===== config.mk =====
export PLATFORM = ihp-sg13g2
export DESIGN_NAME = matrix_row_reader_flat
export DESIGN_NICKNAME = d
export VERILOG_FILES = /design/src/rtl/matrix_pkg.sv /design/src/rtl/matrix_row_reader_if.sv /design/src/rtl/row_sync.sv /design/src/rtl/matrix_row_reader.sv /design/src/flat_wrapper.sv
export SDC_FILE = /design/constraint.sdc
export NUM_CORES = 1
export LEC_CHECK = 0
export BUFFER_PORTS_ARGS = -buffer_cell sg13g2_buf_2
export CORE_AREA = 24 24 114 117
export CTS_BUF_LIST = sg13g2_buf_4
export CTS_CLUSTER_SIZE = 4
export DETAILED_ROUTE_END_ITERATION = 12
export DIE_AREA = 0 0 138 141
export PLACE_DENSITY = 0.58
export SLEW_MARGIN = 10
export SYNTH_ARGS = -nofsm -noshare
export SYNTH_HDL_FRONTEND = slang
export SYNTH_SLANG_ARGS = --single-unit

===== constraint.sdc =====
create_clock -name clk -period 1.2 [get_ports clk]
set_clock_uncertainty 0.15 [all_clocks]
set_input_delay 0.06 -clock clk [delete_from_list [all_inputs] [get_ports clk]]
set_output_delay 0.06 -clock clk [all_outputs]
set_load 0.005 [all_outputs]

===== src/rtl/matrix_pkg.sv =====
// Shared definitions for the keypad matrix row reader: geometry, key code width,
// FSM state encoding and small index helpers.
package matrix_pkg;

    localparam int NUM_COLS = 5;
    localparam int NUM_ROWS = 4;
    localparam int KEY_W    = 5;

    typedef enum logic [1:0] {
        ST_SCAN,
        ST_DEBOUNCE,
        ST_PRESSED,
        ST_RELEASE
    } state_e;

    // Lowest-index asserted row wins when several rows return at once.
    function automatic logic [1:0] lowest_row(input logic [NUM_ROWS-1:0] rows);
        lowest_row = '0;
        for (int i = NUM_ROWS - 1; i >= 0; i--) begin
            if (rows[i]) lowest_row = 2'(i);
        end
    endfunction

    function automatic logic [2:0] col_index(input logic [NUM_COLS-1:0] onehot);
        col_index = '0;
        for (int i = 0; i < NUM_COLS; i++) begin
            if (onehot[i]) col_index = 3'(i);
        end
    endfunction

endpackage


===== src/rtl/matrix_row_reader_if.sv =====
// Key event handshake between the row reader (master) and its consumer (slave).
interface matrix_row_reader_if;
    import matrix_pkg::*;

    logic [KEY_W-1:0] key_code;
    logic             key_valid;
    logic             key_ack;

    modport master (output key_code, output key_valid, input key_ack);
    modport slave  (input key_code, input key_valid, output key_ack);

endinterface


===== src/rtl/row_sync.sv =====
// Two-flop synchronizer for the asynchronous keypad row returns.
module row_sync #(
    parameter int WIDTH = 4
) (
    input  logic             clk,
    input  logic             rstn,
    input  logic [WIDTH-1:0] d,
    output logic [WIDTH-1:0] q
);

    logic [WIDTH-1:0] meta;

    // NOTE: non-blocking assignments keep meta and q as two distinct stages.
    always_ff @(posedge clk or posedge rstn) begin
        if (rstn) begin
            meta <= '0;
            q    <= '0;
        end else begin
            meta <= d;
            q    <= meta;
        end
    end

endmodule


===== src/rtl/matrix_row_reader.sv =====
// 5x4 keypad scanner with debounce and a valid/ack key event output.
// Optional auto-repeat of a held key is enabled by defining KEY_REPEAT_EN.
module matrix_row_reader
    import matrix_pkg::*;
#(
    parameter int SCAN_DIV     = 8,
    parameter int DEBOUNCE_CNT = 4
`ifdef KEY_REPEAT_EN
    ,
    parameter int REPEAT_SCANS = 64
`endif
) (
    input  logic                clk,
    input  logic                rstn,
    input  logic [NUM_ROWS-1:0] row_i,
    output logic [NUM_COLS-1:0] col_o,
    matrix_row_reader_if.master kif
);

    localparam logic [7:0] DIV_LAST  = 8'(SCAN_DIV - 1);
    localparam logic [3:0] DB_TARGET = 4'(DEBOUNCE_CNT);

    state_e              state;
    logic [7:0]          div_cnt;
    logic [3:0]          cnt;
    logic [1:0]          cand_row;
    logic [KEY_W-1:0]    cand_code;
    logic [KEY_W-1:0]    key_code_q;
    logic                key_valid_q;
    logic [NUM_ROWS-1:0] row_s;

    logic                sample_pt;
    logic                cand_high;
    logic                last_match;
    logic [NUM_COLS-1:0] col_next;
    logic [KEY_W-1:0]    scan_code;

    row_sync #(.WIDTH(NUM_ROWS)) u_row_sync (
        .clk  (clk),
        .rstn (rstn),
        .d    (row_i),
        .q    (row_s)
    );

    assign sample_pt  = (div_cnt == DIV_LAST);
    assign cand_high  = row_s[cand_row];
    assign last_match = ((cnt + 4'd1) >= DB_TARGET);
    assign col_next   = {col_o[NUM_COLS-2:0], col_o[NUM_COLS-1]};
    assign scan_code  = {col_index(col_o), lowest_row(row_s)};

    assign kif.key_code  = key_code_q;
    assign kif.key_valid = key_valid_q;

`ifdef KEY_REPEAT_EN
    localparam int              REP_W    = $clog2(REPEAT_SCANS + 1);
    localparam logic [REP_W-1:0] REP_LAST = REP_W'(REPEAT_SCANS - 1);
    logic [REP_W-1:0] rep_cnt;
`endif

    always_ff @(posedge clk or posedge rstn) begin
        if (rstn) begin
            state       <= ST_SCAN;
            div_cnt     <= '0;
            cnt         <= '0;
            cand_row    <= '0;
            cand_code   <= '0;
            key_code_q  <= '0;
            key_valid_q <= 1'b0;
            col_o       <= NUM_COLS'(1);
`ifdef KEY_REPEAT_EN
            rep_cnt     <= '0;
`endif
        end else begin
            div_cnt <= sample_pt ? '0 : div_cnt + 8'd1;

            // NOTE: the clear comes first so a later set in this block takes precedence.
            if (key_valid_q && kif.key_ack) key_valid_q <= 1'b0;

`ifdef KEY_REPEAT_EN
            if (state != ST_PRESSED || key_valid_q) rep_cnt <= '0;
`endif

            if (sample_pt) begin
                case (state)
                    ST_SCAN: begin
                        if (!key_valid_q && (|row_s)) begin
                            cand_row  <= lowest_row(row_s);
                            cand_code <= scan_code;
                            cnt       <= 4'd1;
                            if (DB_TARGET == 4'd1) begin
                                state       <= ST_PRESSED;
                                key_code_q  <= scan_code;
                                key_valid_q <= 1'b1;
                            end else begin
                                state <= ST_DEBOUNCE;
                            end
                        end else begin
                            col_o <= col_next;
                        end
                    end

                    ST_DEBOUNCE: begin
                        if (!cand_high) begin
                            state <= ST_SCAN;
                            col_o <= col_next;
                        end else if (last_match) begin
                            state       <= ST_PRESSED;
                            key_code_q  <= cand_code;
                            key_valid_q <= 1'b1;
                        end else begin
                            cnt <= cnt + 4'd1;
                        end
                    end

                    ST_PRESSED: begin
                        if (!cand_high) begin
                            cnt <= 4'd1;
                            if (DB_TARGET == 4'd1) begin
                                state <= ST_SCAN;
                                col_o <= col_next;
                            end else begin
                                state <= ST_RELEASE;
                            end
                        end
`ifdef KEY_REPEAT_EN
                        else if (!key_valid_q) begin
                            if (rep_cnt == REP_LAST) begin
                                key_valid_q <= 1'b1;
                                rep_cnt     <= '0;
                            end else begin
                                rep_cnt <= rep_cnt + 1'b1;
                            end
                        end
`endif
                    end

                    ST_RELEASE: begin
                        if (cand_high) begin
                            state <= ST_PRESSED;
                        end else if (last_match) begin
                            state <= ST_SCAN;
                            col_o <= col_next;
                        end else begin
                            cnt <= cnt + 4'd1;
                        end
                    end

                    default: state <= ST_SCAN;
                endcase
            end
        end
    end

endmodule


===== src/flat_wrapper.sv =====
// flat-port wrapper written by rule: the top's interface ports become plain ports
module matrix_row_reader_flat import matrix_pkg::*;
#(
    parameter int SCAN_DIV     = 8,
    parameter int DEBOUNCE_CNT = 4

)
  (clk, rstn, row_i, col_o, kif_key_code, kif_key_valid, kif_key_ack);
  matrix_row_reader_if kif_i ();
  input  logic clk;
  input  logic rstn;
  input  logic [NUM_ROWS-1:0] row_i;
  output logic [NUM_COLS-1:0] col_o;
  output wire logic [$bits(kif_i.key_code)-1:0] kif_key_code;
  output wire logic [$bits(kif_i.key_valid)-1:0] kif_key_valid;
  input wire logic [$bits(kif_i.key_ack)-1:0] kif_key_ack;
  assign kif_key_code = kif_i.key_code;
  assign kif_key_valid = kif_i.key_valid;
  assign kif_i.key_ack = kif_key_ack;
  matrix_row_reader #(.SCAN_DIV(SCAN_DIV), .DEBOUNCE_CNT(DEBOUNCE_CNT)) u_core (.clk(clk), .rstn(rstn), .row_i(row_i), .col_o(col_o), .kif(kif_i));
endmodule

* After elaboration in Yosys (flattened, before gate mapping)
Index checks and enable logic that the tools add are counted.
** Cells by class
- Order comparisons :: 2
- $add $sub $neg :: 2
- Divide/modulo/power cells :: 0
- $mul :: 0
- Shift operators :: 0
- Mux-type cells :: 34
- Bitwise logic cells :: 0
- Reductions and logical operators :: 11
- Equal/unequal tests :: 13
** Operators with widths (number)
- 2-bit 2-to-1 mux :: 12
- 4-bit 2-to-1 mux :: 5
- 5-bit 2-to-1 mux :: 4
- 4-bit one-hot mux with 4 select lines :: 1
- 5-bit one-hot mux with 3 select lines :: 1
- 5-bit AND reduction :: 2
- 8-bit by 1-bit adder with 8-bit output, second input constant :: 1
- 8-bit by 3-bit equality test with 1-bit output, second input constant :: 1
- 8-bit 2-to-1 mux :: 1
- 2-bit != test, second input constant :: 4
- 2-bit one-hot mux with 4 select lines :: 1
- 1-bit 2-to-1 mux :: 7
- 2-bit by 1-bit != test with 1-bit output, second input constant :: 3
- 6-bit AND reduction :: 1
- 4-bit by 1-bit adder with 4-bit output, second input constant :: 1
- 2-bit equality test, second input constant :: 2
- 4-bit by 3-bit >= comparator with 1-bit output, second input constant :: 1
- 4-bit AND reduction :: 1
- 4-bit OR reduction :: 1
- 2-bit by 3-bit less-than comparator with 1-bit output, second input constant :: 1
- 3-bit 2-to-1 mux :: 1
- 3-bit by 1-bit != test with 1-bit output, second input constant :: 1
- 3-bit != test, second input constant :: 1
- 3-bit AND reduction :: 1
- other kinds (6) :: 7
** Storage, ports and cells
- Output and inout port bits :: 11
- Bits in latches :: 0
- Word-level logic and storage cells :: 72
- Memories :: 0
- Bits in registers :: 40
- Input bits :: 7
- Bits in read-only memories :: 0
- RAM bits :: 0

* Logic depth before layout (Yosys ltp)
Gate-level depths: netlist (run 1).
- Word-level depth :: 6
- Mapped depth :: 7
- Depth with buffers taken out :: 5

* Hierarchy
Synthesis (run 1) repeated with hierarchy kept, for this count alone.
** Unflattened totals
- Cell total of the unflattened synthesis :: 137
- Area, all modules :: 2991.9 um^2
** Modules (own cells, without submodules)
- matrix_row_reader :: instances 1, area an instance 2592.7 um^2, cells an instance 128, sequential area each 1469.7 um^2
- row_sync :: instances 1, area an instance 399.2 um^2, cells an instance 9, sequential area each 391.9 um^2

* Worst setup path before layout (run 1)
Ideal clock, no wire load.
- Path kind :: reg2reg
- Start :: register u_core.div_cnt[5]
- End :: register u_core.col_o[4]
- Arrival :: 960 ps
- Path slack :: -32 ps
- Path buffers :: 1
- Stages on the path, launching flop included :: 7
- Clock period less this slack :: 1232 ps
- Setup time :: 122 ps
- Required time :: 928 ps
- Path through :: dfrbpq_1 -> nor4_2 -> and3_1 -> buf_8 -> o21ai_1 -> a21oi_2 -> mux2_1
** On the way
- Longest elaborated chain between the ends :: 2
** RTL lines
- start: declaration :: line matrix_row_reader.sv:24 : logic [7:0] div_cnt;
- start signal: assignment :: line matrix_row_reader.sv:74 : div_cnt <= sample_pt ? '0 : div_cnt + 8'd1;
- 8-bit by 3-bit equality test with 1-bit output :: line matrix_row_reader.sv:45 : assign sample_pt = (div_cnt == DIV_LAST);
- 6-bit AND reduction (no line)
- end signal: assignment :: line matrix_row_reader.sv:98 : col_o <= col_next;
- end signal: assignment :: line matrix_row_reader.sv:105 : col_o <= col_next;
- end signal: assignment :: line matrix_row_reader.sv:120 : col_o <= col_next;
- end: declaration :: line matrix_row_reader.sv:16 : output logic [NUM_COLS-1:0] col_o,
Every way passes these cells.
A chain may end at the register's enable or synchronous reset.

* Worst setup path in the final report (run 1)
- Start :: register u_core.div_cnt[4]
- End :: register u_core.col_o[0]
The elaborated chain is that of the path after synthesis.

==> flow_metrics.tcl, run 1 <==
set metrics [dict create \
    num_tap_cells 0 \
    violations "negative setup slack" \
    fin_crit_sh 1.04 \
    grt.metal2_usage 0.0936 \
    yosysWarnings 1 \
    period_needed_ns 1.24 \
    synth_top_area_frac 0.620 \
    critPathKind "flop to flop" \
    hold_ws_ns 0.00527 \
    overflow 0 \
    tritoncts "built" \
    place_area_um2 3330 \
    top_usage_layer "Metal2" \
    hold_violations 0 \
    pre_cts_ws_ns -0.0340 \
    first_pass_iters 4 \
    place_congestion 0.467 \
    netlist_top_cells_area "dfrbpq_1 62%, mux2_1 6.7%, o21ai_1 3.9%" \
    ys_seq_area_frac 0.620 \
    r2r-end "u_core.col_o[0]" \
    wl_per_cell_um 22.3 \
    initial_utilization 0.385 \
    grt_max_degree 9 \
    power_leakage_nw 279 \
    cp_data_required_time_ns 1.16 \
    grt_pass1_vias 1219 \
    cp-end-kind "flop" \
    status "finished, violations left" \
    dp_hpwl_mm 3.35 \
    antenna_found_initial 0 \
    drt_iter0_markers 48 \
    core_um2 7800 \
    syn_area_um2 3000 \
    maxCapViolations 0 \
    drc 0 \
    synthesis.nets 146 \
    hold_path_class "input port to asynchronous set/reset pin" \
    cts_buffer_depth 2 \
    antenna-diode-count 0 \
    cts_made_buffers 9 \
    cts_num_sinks 38 \
    port_buffers 17 \
    fin_area_um2 3640 \
    reg2reg_depth 5 \
    syn_area_per_cell_um2 21.6 \
    cp-start-kind "flop" \
    area_growth_syn_to_layout_pct 21.3 \
    fmax_ghz 0.804 \
    ys_ff_latch 38 \
    timing.final.ws_setup_ns -0.0442 \
    use_metal4 0.00168 \
    tightest_slew_ns 0.208 \
    synth_cells 139 \
    path_clk_slew_ns 0.04 \
    yosys.area.top_type "dfrbpq_1" \
    arrival_ns 1.21 \
    synth.distinct_cells 29 \
    clk_latency_ns 0.23 \
    maxSlewViolCount 0 \
    ir_drop_mv 11.2 \
    grt_setup_unrepaired "true" \
    r2r-start "u_core.div_cnt[4]" \
    totalWireLength_mm 4.53 \
    io-pin-count 18 \
    setup_viol 11 \
    grt_use_total 0.0347 \
    grt_first_pass_wirelength_mm 7.32 \
    drive_gt1_frac 0.236 \
    path_max_fanout 5 \
    powerDensity_nw_per_um2 839 \
    n_fill_cell 463 \
    die-area_um2 19500 \
    grt_use_metal3 0.0496 \
    fanout_violations 0 \
    die-height_um 141 \
    rows 23 \
    maxSlewHeadroom 0.917 \
    cts_root_buffer "buf_4" \
    fp.dieW_um 138 \
    htree_num_levels 3 \
    vias_per_cell 5.59 \
    vias 1134 \
    nNetsFinal 205 \
    antenna_left 0 \
    rrSetupSlack_ns -0.04 \
]
-- synthesized netlist by cell type --
| cell type | number |
|---|---|
| nor4_2 | 3 |
| buf_8 | 1 |
| and2_1 | 3 |
| nor3_2 | 1 |
| nor2_1 | 6 |
| nor2b_1 | 3 |
| and4_1 | 2 |
| nand4_1 | 2 |
| nand2b_1 | 2 |
| nor3_1 | 1 |
| nand3_1 | 5 |
| inv_1 | 9 |
| a21o_1 | 2 |
| a21oi_2 | 2 |
| or4_1 | 1 |
| xnor2_1 | 5 |
| mux4_1 | 1 |
| and3_2 | 2 |
| buf_4 | 2 |
| and3_1 | 1 |
| buf_1 | 3 |
| nand2_1 | 12 |
| o21ai_1 | 13 |
| dfrbpq_1 | 38 |
| xor2_1 | 2 |
| a221oi_1 | 1 |
| mux2_1 | 11 |
| nor4_1 | 1 |
| a21oi_1 | 4 |
-- critical path: stages (launching register included) --
cell and delay [ns]:
dfrbpq_2 0.19, nor4_2 0.16, and3_2 0.19, o21ai_1 0.07
a21oi_2 0.17, mux2_1 0.20
-- power by group --
| part | total, mW | internal, mW | switching, mW |
|---|---|---|---|
| Combinational | 0.418 | 0.217 | 0.200 |
| Clock | 0.594 | 0.292 | 0.302 |
| Sequential | 2.04 | 1.94 | 0.107 |
-- per-layer routing --
metal	vias to the layer above	wire, um
Metal1	631	-
Metal2	489	2560
Metal3	14	1880
Metal4	0	96
Metal5	-	0
-- cell usage in the layout, fill, tap and decap left out, types with 3 or more instances in the layout --
cell type	netlist	layout
and2_1	3	3
dlygate4sd3_1	0	5
dfrbpq_1	38	36
buf_4	2	11
buf_1	3	24
mux2_1	11	11
nand3_1	5	5
inv_1	9	16
o21ai_1	13	13
nor2b_1	3	3
a21oi_2	2	3
and3_2	2	3
nor4_2	3	4
nor2_1	6	5
buf_2	0	21
xnor2_1	5	5
a21oi_1	4	3
nand2_1	12	12
-- worst max path at each step --
| stage | start | end | cells after the start |
|---|---|---|---|
| finish | u_core.div_cnt[4] | u_core.col_o[0] | 5 |
| floorplan | u_core.div_cnt[4] | u_core.col_o[4] | 6 |
| global route | u_core.div_cnt[4] | u_core.col_o[0] | 5 |
| global placement | u_core.u_row_sync.q[3] | u_core.col_o[4] | 4 |
| detailed placement | u_core.div_cnt[4] | u_core.col_o[2] | 5 |
| CTS | u_core.div_cnt[4] | u_core.col_o[0] | 5 |
-- registers in the layout, summed over array words and instances (netlist names) --
register	flops
u_core.u_row_sync.q	4
u_core.state	2
u_core.cnt	4
u_core.kif.key_code	5
u_core.col_o	5
u_core.div_cnt	8
u_core.kif.key_valid	1
u_core.cand_code	5
u_core.u_row_sync.meta	4
-- kinds of logic after synthesis --
group / Yosys count / share of synthesized area
AO/OA/AOI/OAI: 22 / 0.0744
XOR/XNOR: 7 / 0.0339
buffers and inverters: 15 / 0.0411
flip-flops: 38 / 0.620
multiplexers: 12 / 0.0792
AND/OR/NAND/NOR: 45 / 0.151
-- stage by stage --
stage                     std cells  utilization  power, mW  setup TNS, ns
after detailed placement        180        0.427       2.47         -0.362
after floorplan                 139            -       2.31        -0.0584
after global routing            203        0.467       3.19          -1.70
after global placement          180        0.427       2.45         -0.101
final                           203        0.467       3.06         -0.239
after CTS                       201        0.461       3.07         -0.298
-- final cells by class --
| cell class | instances | area (um2) | share of cell area |
|---|---|---|---|
| Timing Repair Buffer | 54 | 523 | 0.143 |
| Clock buffer | 9 | 131 | 0.0359 |
| Multi-Input combinational cell | 86 | 1040 | 0.285 |
| Clock inverter | 7 | 38.1 | 0.0105 |
| Sequential cell | 38 | 1870 | 0.512 |
| Inverter | 9 | 49.0 | 0.0135 |
-- timing repair --
| action | CTS | global route |
|---|---|---|
| setup buffers | 0 | 2 |
| endpoints found under the setup margin | 14 | 21 |
| hold buffers | 5 | 0 |
| resized for setup | 3 | 6 |
| gates cloned | 0 | 0 |
| hold endpoints to repair | 5 | 0 |
| pin swaps | 0 | 8 |
No activity file was read; power rests on OpenSTA's default activity.
==> run 2, diff against run 1 <==
- CORE_AREA: 24 24 114 117 -> 24 24 118 121
- DIE_AREA: 0 0 138 141 -> 0 0 142 145
- PLACE_DENSITY: 0.58 -> 0.54
==> run 2 against run 1 <==
Effect of this change:
- the flow still finishes with violations (negative setup slack)
- via count rose by 0.35%
- register-to-register slack barely moved
- combinational power rose by 3%
- cell count rose by 0.99%
- utilization fell by 5.4 points
- sequential power barely moved
- design area rose by 0.35%
- sequential cell count did not move
- clock power fell by 3%
- largest power group unchanged
==> flow_metrics.tcl, run 2 (same netlist as run 1, synthesis figures left out) <==
set metrics [dict create \
    status "finished, violations left" \
    violations "negative setup slack" \
    drt_iter0_markers 33 \
    cts_made_buffers 9 \
    rows 25 \
    cts_root_buffer "buf_4" \
    critPathMaxStageDelay_ns 0.20 \
    regMostFlops "u_core.div_cnt" \
    cts_buffer_depth 2 \
    placedCellCount 178 \
    hold_violations 0 \
    first_pass_iters 4 \
    wl_metal4_um 29 \
    wirelength_metal2_mm 2.70 \
    wl_per_cell_um 22.5 \
    hold_path_class "input port to asynchronous set/reset pin" \
    maxSlewHeadroom 0.905 \
    route.metal3.wl_mm 1.88 \
    ir_drop_mv 4.62 \
    powerDensity_nw_per_um2 838 \
    hold_ws_ns 0.0111 \
    timing.final.ws_setup_ns -0.0509 \
    overflow 0 \
    post-route-util 0.413 \
    period_needed_ns 1.25 \
    cp_top_family "simple AND/OR/NAND/NOR gates" \
    htree_num_levels 3 \
    drive_gt1_frac 0.244 \
    maxSlewViolCount 0 \
    antenna_left 0 \
    fanout_violations 0 \
    place_area_um2 3320 \
    cp_cell_sequence "nor4_2 -> and3_2 -> o21ai_1 -> a21oi_2 -> mux2_1" \
    fin_area_um2 3650 \
    layout_commonest_cell "dfrbpq_1" \
    maxCapViolations 0 \
    clk_latency_ns 0.22 \
    drc 0 \
    largest_register_ffs 8 \
    fin_cells 205 \
    area_growth_syn_to_layout_pct 21.8 \
    tightest_slew_ns 0.238 \
    critPathKind "flop to flop" \
    core_um2 8850 \
    grt_pass1_vias 1224 \
    grt_use_total 0.0332 \
    path_buf_inv 0 \
    pre_cts_ws_ns -0.0316 \
    setup_viol 13 \
    dp_hpwl_mm 3.47 \
    vias 1138 \
    totalWireLength_mm 4.61 \
    power_leakage_nw 344 \
    vias_per_cell 5.55 \
    fin_tns_setup_ns -0.362 \
    fin_crit_sh 1.04 \
    initial_utilization 0.339 \
    place_congestion 0.509 \
    arrival_ns 1.20 \
    cp_slowest_cell "mux2_1" \
    io-pin-count 18 \
    nNetsFinal 207 \
    port_buffers 17 \
    tritoncts "built" \
    cp_data_required_time_ns 1.15 \
    die-area_um2 20600 \
    num_tap_cells 0 \
    cp-start-kind "flop" \
    layout_common_cells "32 x dfrbpq_1, 26 x buf_1, 21 x buf_2, 16 x inv_1, 13 x o21ai_1" \
    die-height_um 145 \
    power_mw 3.06 \
    antenna-diode-count 0 \
    grt_setup_unrepaired "true" \
    antenna_found_initial 0 \
    path_max_fanout 5 \
    fp.dieW_um 142 \
    cts_num_sinks 38 \
    path_clk_slew_ns 0.04 \
    grt_first_pass_wirelength_mm 7.54 \
    cp-end-kind "flop" \
    grt_max_degree 9 \
    fmax_ghz 0.799 \
]
==> run 2: cell types whose count changed in the layout (fill, tap and decap cells not counted), sizes merged <==
| cell | change |
|---|---|
| buf | +2 |
==> run 2: what timing repair did <==
item,in CTS,in global routing
pin swaps,1,3
hold endpoints to repair,5,0
setup buffers,4,3
gates resized for setup,1,9
setup endpoints to repair,15,21
hold buffers,5,0
==> run 2: final timing paths <==
| check | depth (start not counted) | end | startpoint | slack (ns) |
|---|---|---|---|---|
| min reg2reg | 0 | u_core.u_row_sync.q[0] | u_core.u_row_sync.meta[0] | 0.05 |
| min | 2 | u_core.div_cnt[1] | rstn | 0.01 |
| max in group asynchronous | 3 | u_core.div_cnt[7] | rstn | 0.58 |
| min in group clk | 0 | u_core.u_row_sync.q[0] | u_core.u_row_sync.meta[0] | 0.05 |
| max | 5 | u_core.col_o[0] | u_core.div_cnt[4] | -0.05 |
| max reg2reg | 5 | u_core.col_o[0] | u_core.div_cnt[4] | -0.05 |
==> run 2: layout make-up <==
type,count,area [um2]
multi-input combinational,86,1030
fill,539,5190
sequential,38,1870
timing repair buffer,56,537
clock buffer,9,131
clock inverter,7,38.1
inverter,9,49.0
==> run 2: layer usage <==
layer | GRT usage | vias up | share of wire
Metal5 | 0 | - | 0
Metal4 | 0 | 0 | 0.0063
Metal3 | 0.0512 | 11 | 0.41
Metal1 | - | 637 | -
Metal2 | 0.0849 | 490 | 0.59
==> run 2: worst register-to-register path, stage by stage (launching register included) <==
cell and delay (ns):
dfrbpq_2 0.19, nor4_2 0.16, and3_2 0.19, o21ai_1 0.07, a21oi_2 0.17, mux2_1 0.20
==> run 2: where the power goes <==
group | internal [mW] | switching, mW | total, mW
Sequential | 1.94 | 0.112 | 2.05
Combinational | 0.225 | 0.205 | 0.430
Clock | 0.292 | 0.286 | 0.579
==> run 3, diff against run 2 <==
- PLACE_DENSITY: 0.54 -> 0.53
- SYNTH_HIERARCHICAL: unset -> 1
==> run 3 against run 2 <==
Effect of this change:
- critical endpoint is now u_core/cnt[1]
- largest power group unchanged
- critical path depth did not move
- combinational power rose by 28%
- wire length rose by 5.3%
- sequential power barely moved
- the run still ends with negative setup slack unresolved
- largest cell class unchanged
- synthesized cell count fell by 1.4%
- clock power rose by 4.1%
==> flow_metrics.tcl, run 3 <==
set metrics [dict create \
    vias_per_cell 5.78 \
    wl_metal4_um 159 \
    area_growth_syn_to_layout_pct 24.9 \
    layout_common_cells "32 x dfrbpq_1, 32 x buf_1, 26 x buf_2, 16 x inv_1" \
    grt_use_total 0.0338 \
    hold_path_class "flop to flop" \
    maxSlewHeadroom 0.907 \
    hold_violations 0 \
    grt_pass1_vias 1269 \
    path_max_fanout 3 \
    die-area_um2 20600 \
    clk_latency_ns 0.23 \
    place_congestion 0.506 \
    path_clk_slew_ns 0.04 \
    pre_cts_ws_ns -0.152 \
    fp.dieW_um 142 \
    route.metal3.wl_mm 2.02 \
    drc 0 \
    cts_made_buffers 9 \
    cts_num_sinks 38 \
    drive_gt1_frac 0.257 \
    critPathKind "flop to flop" \
    nNetsFinal 216 \
    maxUsedRoutingLayer "Metal4" \
    drt_iter0_markers 85 \
    largest_register_ffs 8 \
    wirelength_metal2_mm 2.67 \
    synth_top_area_frac 0.622 \
    ys_seq_area_frac 0.622 \
    rows 25 \
    initial_utilization 0.338 \
    htree_num_levels 3 \
    status "finished, violations left" \
    antenna_found_initial 0 \
    fin_crit_sh 1.12 \
    wl_per_cell_um 22.7 \
    timing.final.ws_setup_ns -0.149 \
    powerDensity_nw_per_um2 864 \
    tritoncts "built" \
    cts_root_buffer "buf_4" \
    ir_drop_mv 3.63 \
    synthesis.nets 144 \
    cts_buffer_depth 2 \
    num_tap_cells 0 \
    grt_max_degree 9 \
    antenna-diode-count 0 \
    period_needed_ns 1.35 \
    ys_ff_latch 38 \
    first_pass_iters 4 \
    fmax_ghz 0.741 \
    synth.most_common_cell "dfrbpq_1" \
    maxSlewViolCount 0 \
    antenna_left 0 \
    port_buffers 17 \
    cp_data_required_time_ns 1.14 \
    synth_cells 137 \
    dp_hpwl_mm 3.27 \
    synth_common_cells "38 x dfrbpq_1, 12 x mux2_1, 9 x inv_1, 9 x nand2_1, 9 x nor2_1" \
    syn_area_um2 2990 \
    core_um2 8850 \
    yosys.area.top_type "dfrbpq_1" \
    netlist_top_cells_area "dfrbpq_1 62%, mux2_1 7.3%, xnor2_1 2.4%" \
    fanout_violations 0 \
    syn_area_per_cell_um2 21.8 \
    totalWireLength_mm 4.85 \
    cp-end-kind "flop" \
    tightest_slew_ns 0.234 \
    grt_setup_unrepaired "true" \
    power_leakage_nw 337 \
    die-height_um 145 \
    arrival_ns 1.29 \
    synth-main-ff-cell "dfrbpq_1" \
    maxCapViolations 0 \
    vias 1237 \
    grt_first_pass_wirelength_mm 7.50 \
    hold_ws_ns 0.0434 \
    synth.distinct_cells 29 \
    yosysWarnings 5 \
    setup_viol 21 \
    cp-start-kind "flop" \
    violations "negative setup slack" \
    io-pin-count 18 \
    overflow 0 \
    regMostFlops "u_core/div_cnt" \
]
-- run 3: cell families (layout without fill, tap and decap cells) --
logic type / count (synthesis) / in the layout / share of synthesized area
XOR/XNOR: 7 / 7 / 0.0340
buffers and inverters: 16 / 93 / 0.0418
flip-flops: 38 / 38 / 0.622
multiplexers: 13 / 13 / 0.0855
AND/OR/NAND/NOR: 44 / 44 / 0.149
AO/OA/AOI/OAI: 19 / 19 / 0.0673
-- run 3: what timing repair did --
action | 4_1_cts | 5_1_grt
endpoints found under the setup margin | 20 | 22
hold endpoints to repair | 13 | 0
hold buffers | 6 | 0
setup buffers | 7 | 2
pin swaps | 5 | 4
resized for setup | 5 | 11
-- run 3: cell type report --
| cell class | count | area [um2] |
|---|---|---|
| clock buffers | 9 | 131 |
| clock inverters | 7 | 38.1 |
| fillers | 543 | 5110 |
| inverters | 10 | 56.2 |
| multi-input cells | 83 | 1030 |
| flip-flops and latches | 38 | 1870 |
| repair buffers | 67 | 610 |
-- run 3: worst max-delay path, stage by stage (launching register included) --
cell      delay, ns
dfrbpq_2       0.20
mux4_1         0.26
buf_2          0.10
xnor2_1        0.11
or4_2          0.24
a221oi_1       0.13
-- run 3: path summary, 6_finish.rpt --
kind                            depth (start not counted)                     end                      start  slack, ns
worst max-delay path                                    5           u_core/cnt[1]         u_core/cand_row[0]      -0.15
worst max register to register                          5           u_core/cnt[1]         u_core/cand_row[0]      -0.15
max in group asynchronous                               4       u_core/div_cnt[5]                       rstn       0.21
worst min register to register                          0  u_core/u_row_sync/q[0]  u_core/u_row_sync/meta[0]       0.04
min in group asynchronous                               3  u_core/u_row_sync/q[3]                       rstn       0.34
worst min-delay path                                    0  u_core/u_row_sync/q[0]  u_core/u_row_sync/meta[0]       0.04
-- run 3: metal layers --
metal | GRT usage | vias up
Metal5 | 0 | -
Metal4 | 0 | 0
Metal3 | 0.0497 | 23
Metal2 | 0.0897 | 557
Metal1 | - | 657
-- run 3: power by group --
part / total [mW] / internal, mW / switching, mW
registers: 2.07 / 1.96 / 0.113
logic: 0.551 / 0.286 / 0.265
clock network: 0.603 / 0.293 / 0.310
total: 3.23 / 2.54 / 0.689
-- run 3: metrics by stage --
| stage | instances | total power [mW] | TNS (ns) | area [um2] | utilization |
|---|---|---|---|---|---|
| final | 214 | 3.23 | -1.74 | 3740 | 0.422 |
| after floorplan | 137 | 2.37 | -0.290 | 3000 | - |
| after CTS | 213 | 3.20 | -1.75 | 3700 | 0.418 |
| after global routing | 214 | 3.38 | -3.76 | 3740 | 0.422 |
| after global placement | 184 | 2.55 | -1.23 | 3370 | 0.381 |
| after detailed placement | 184 | 2.56 | -1.35 | 3370 | 0.381 |
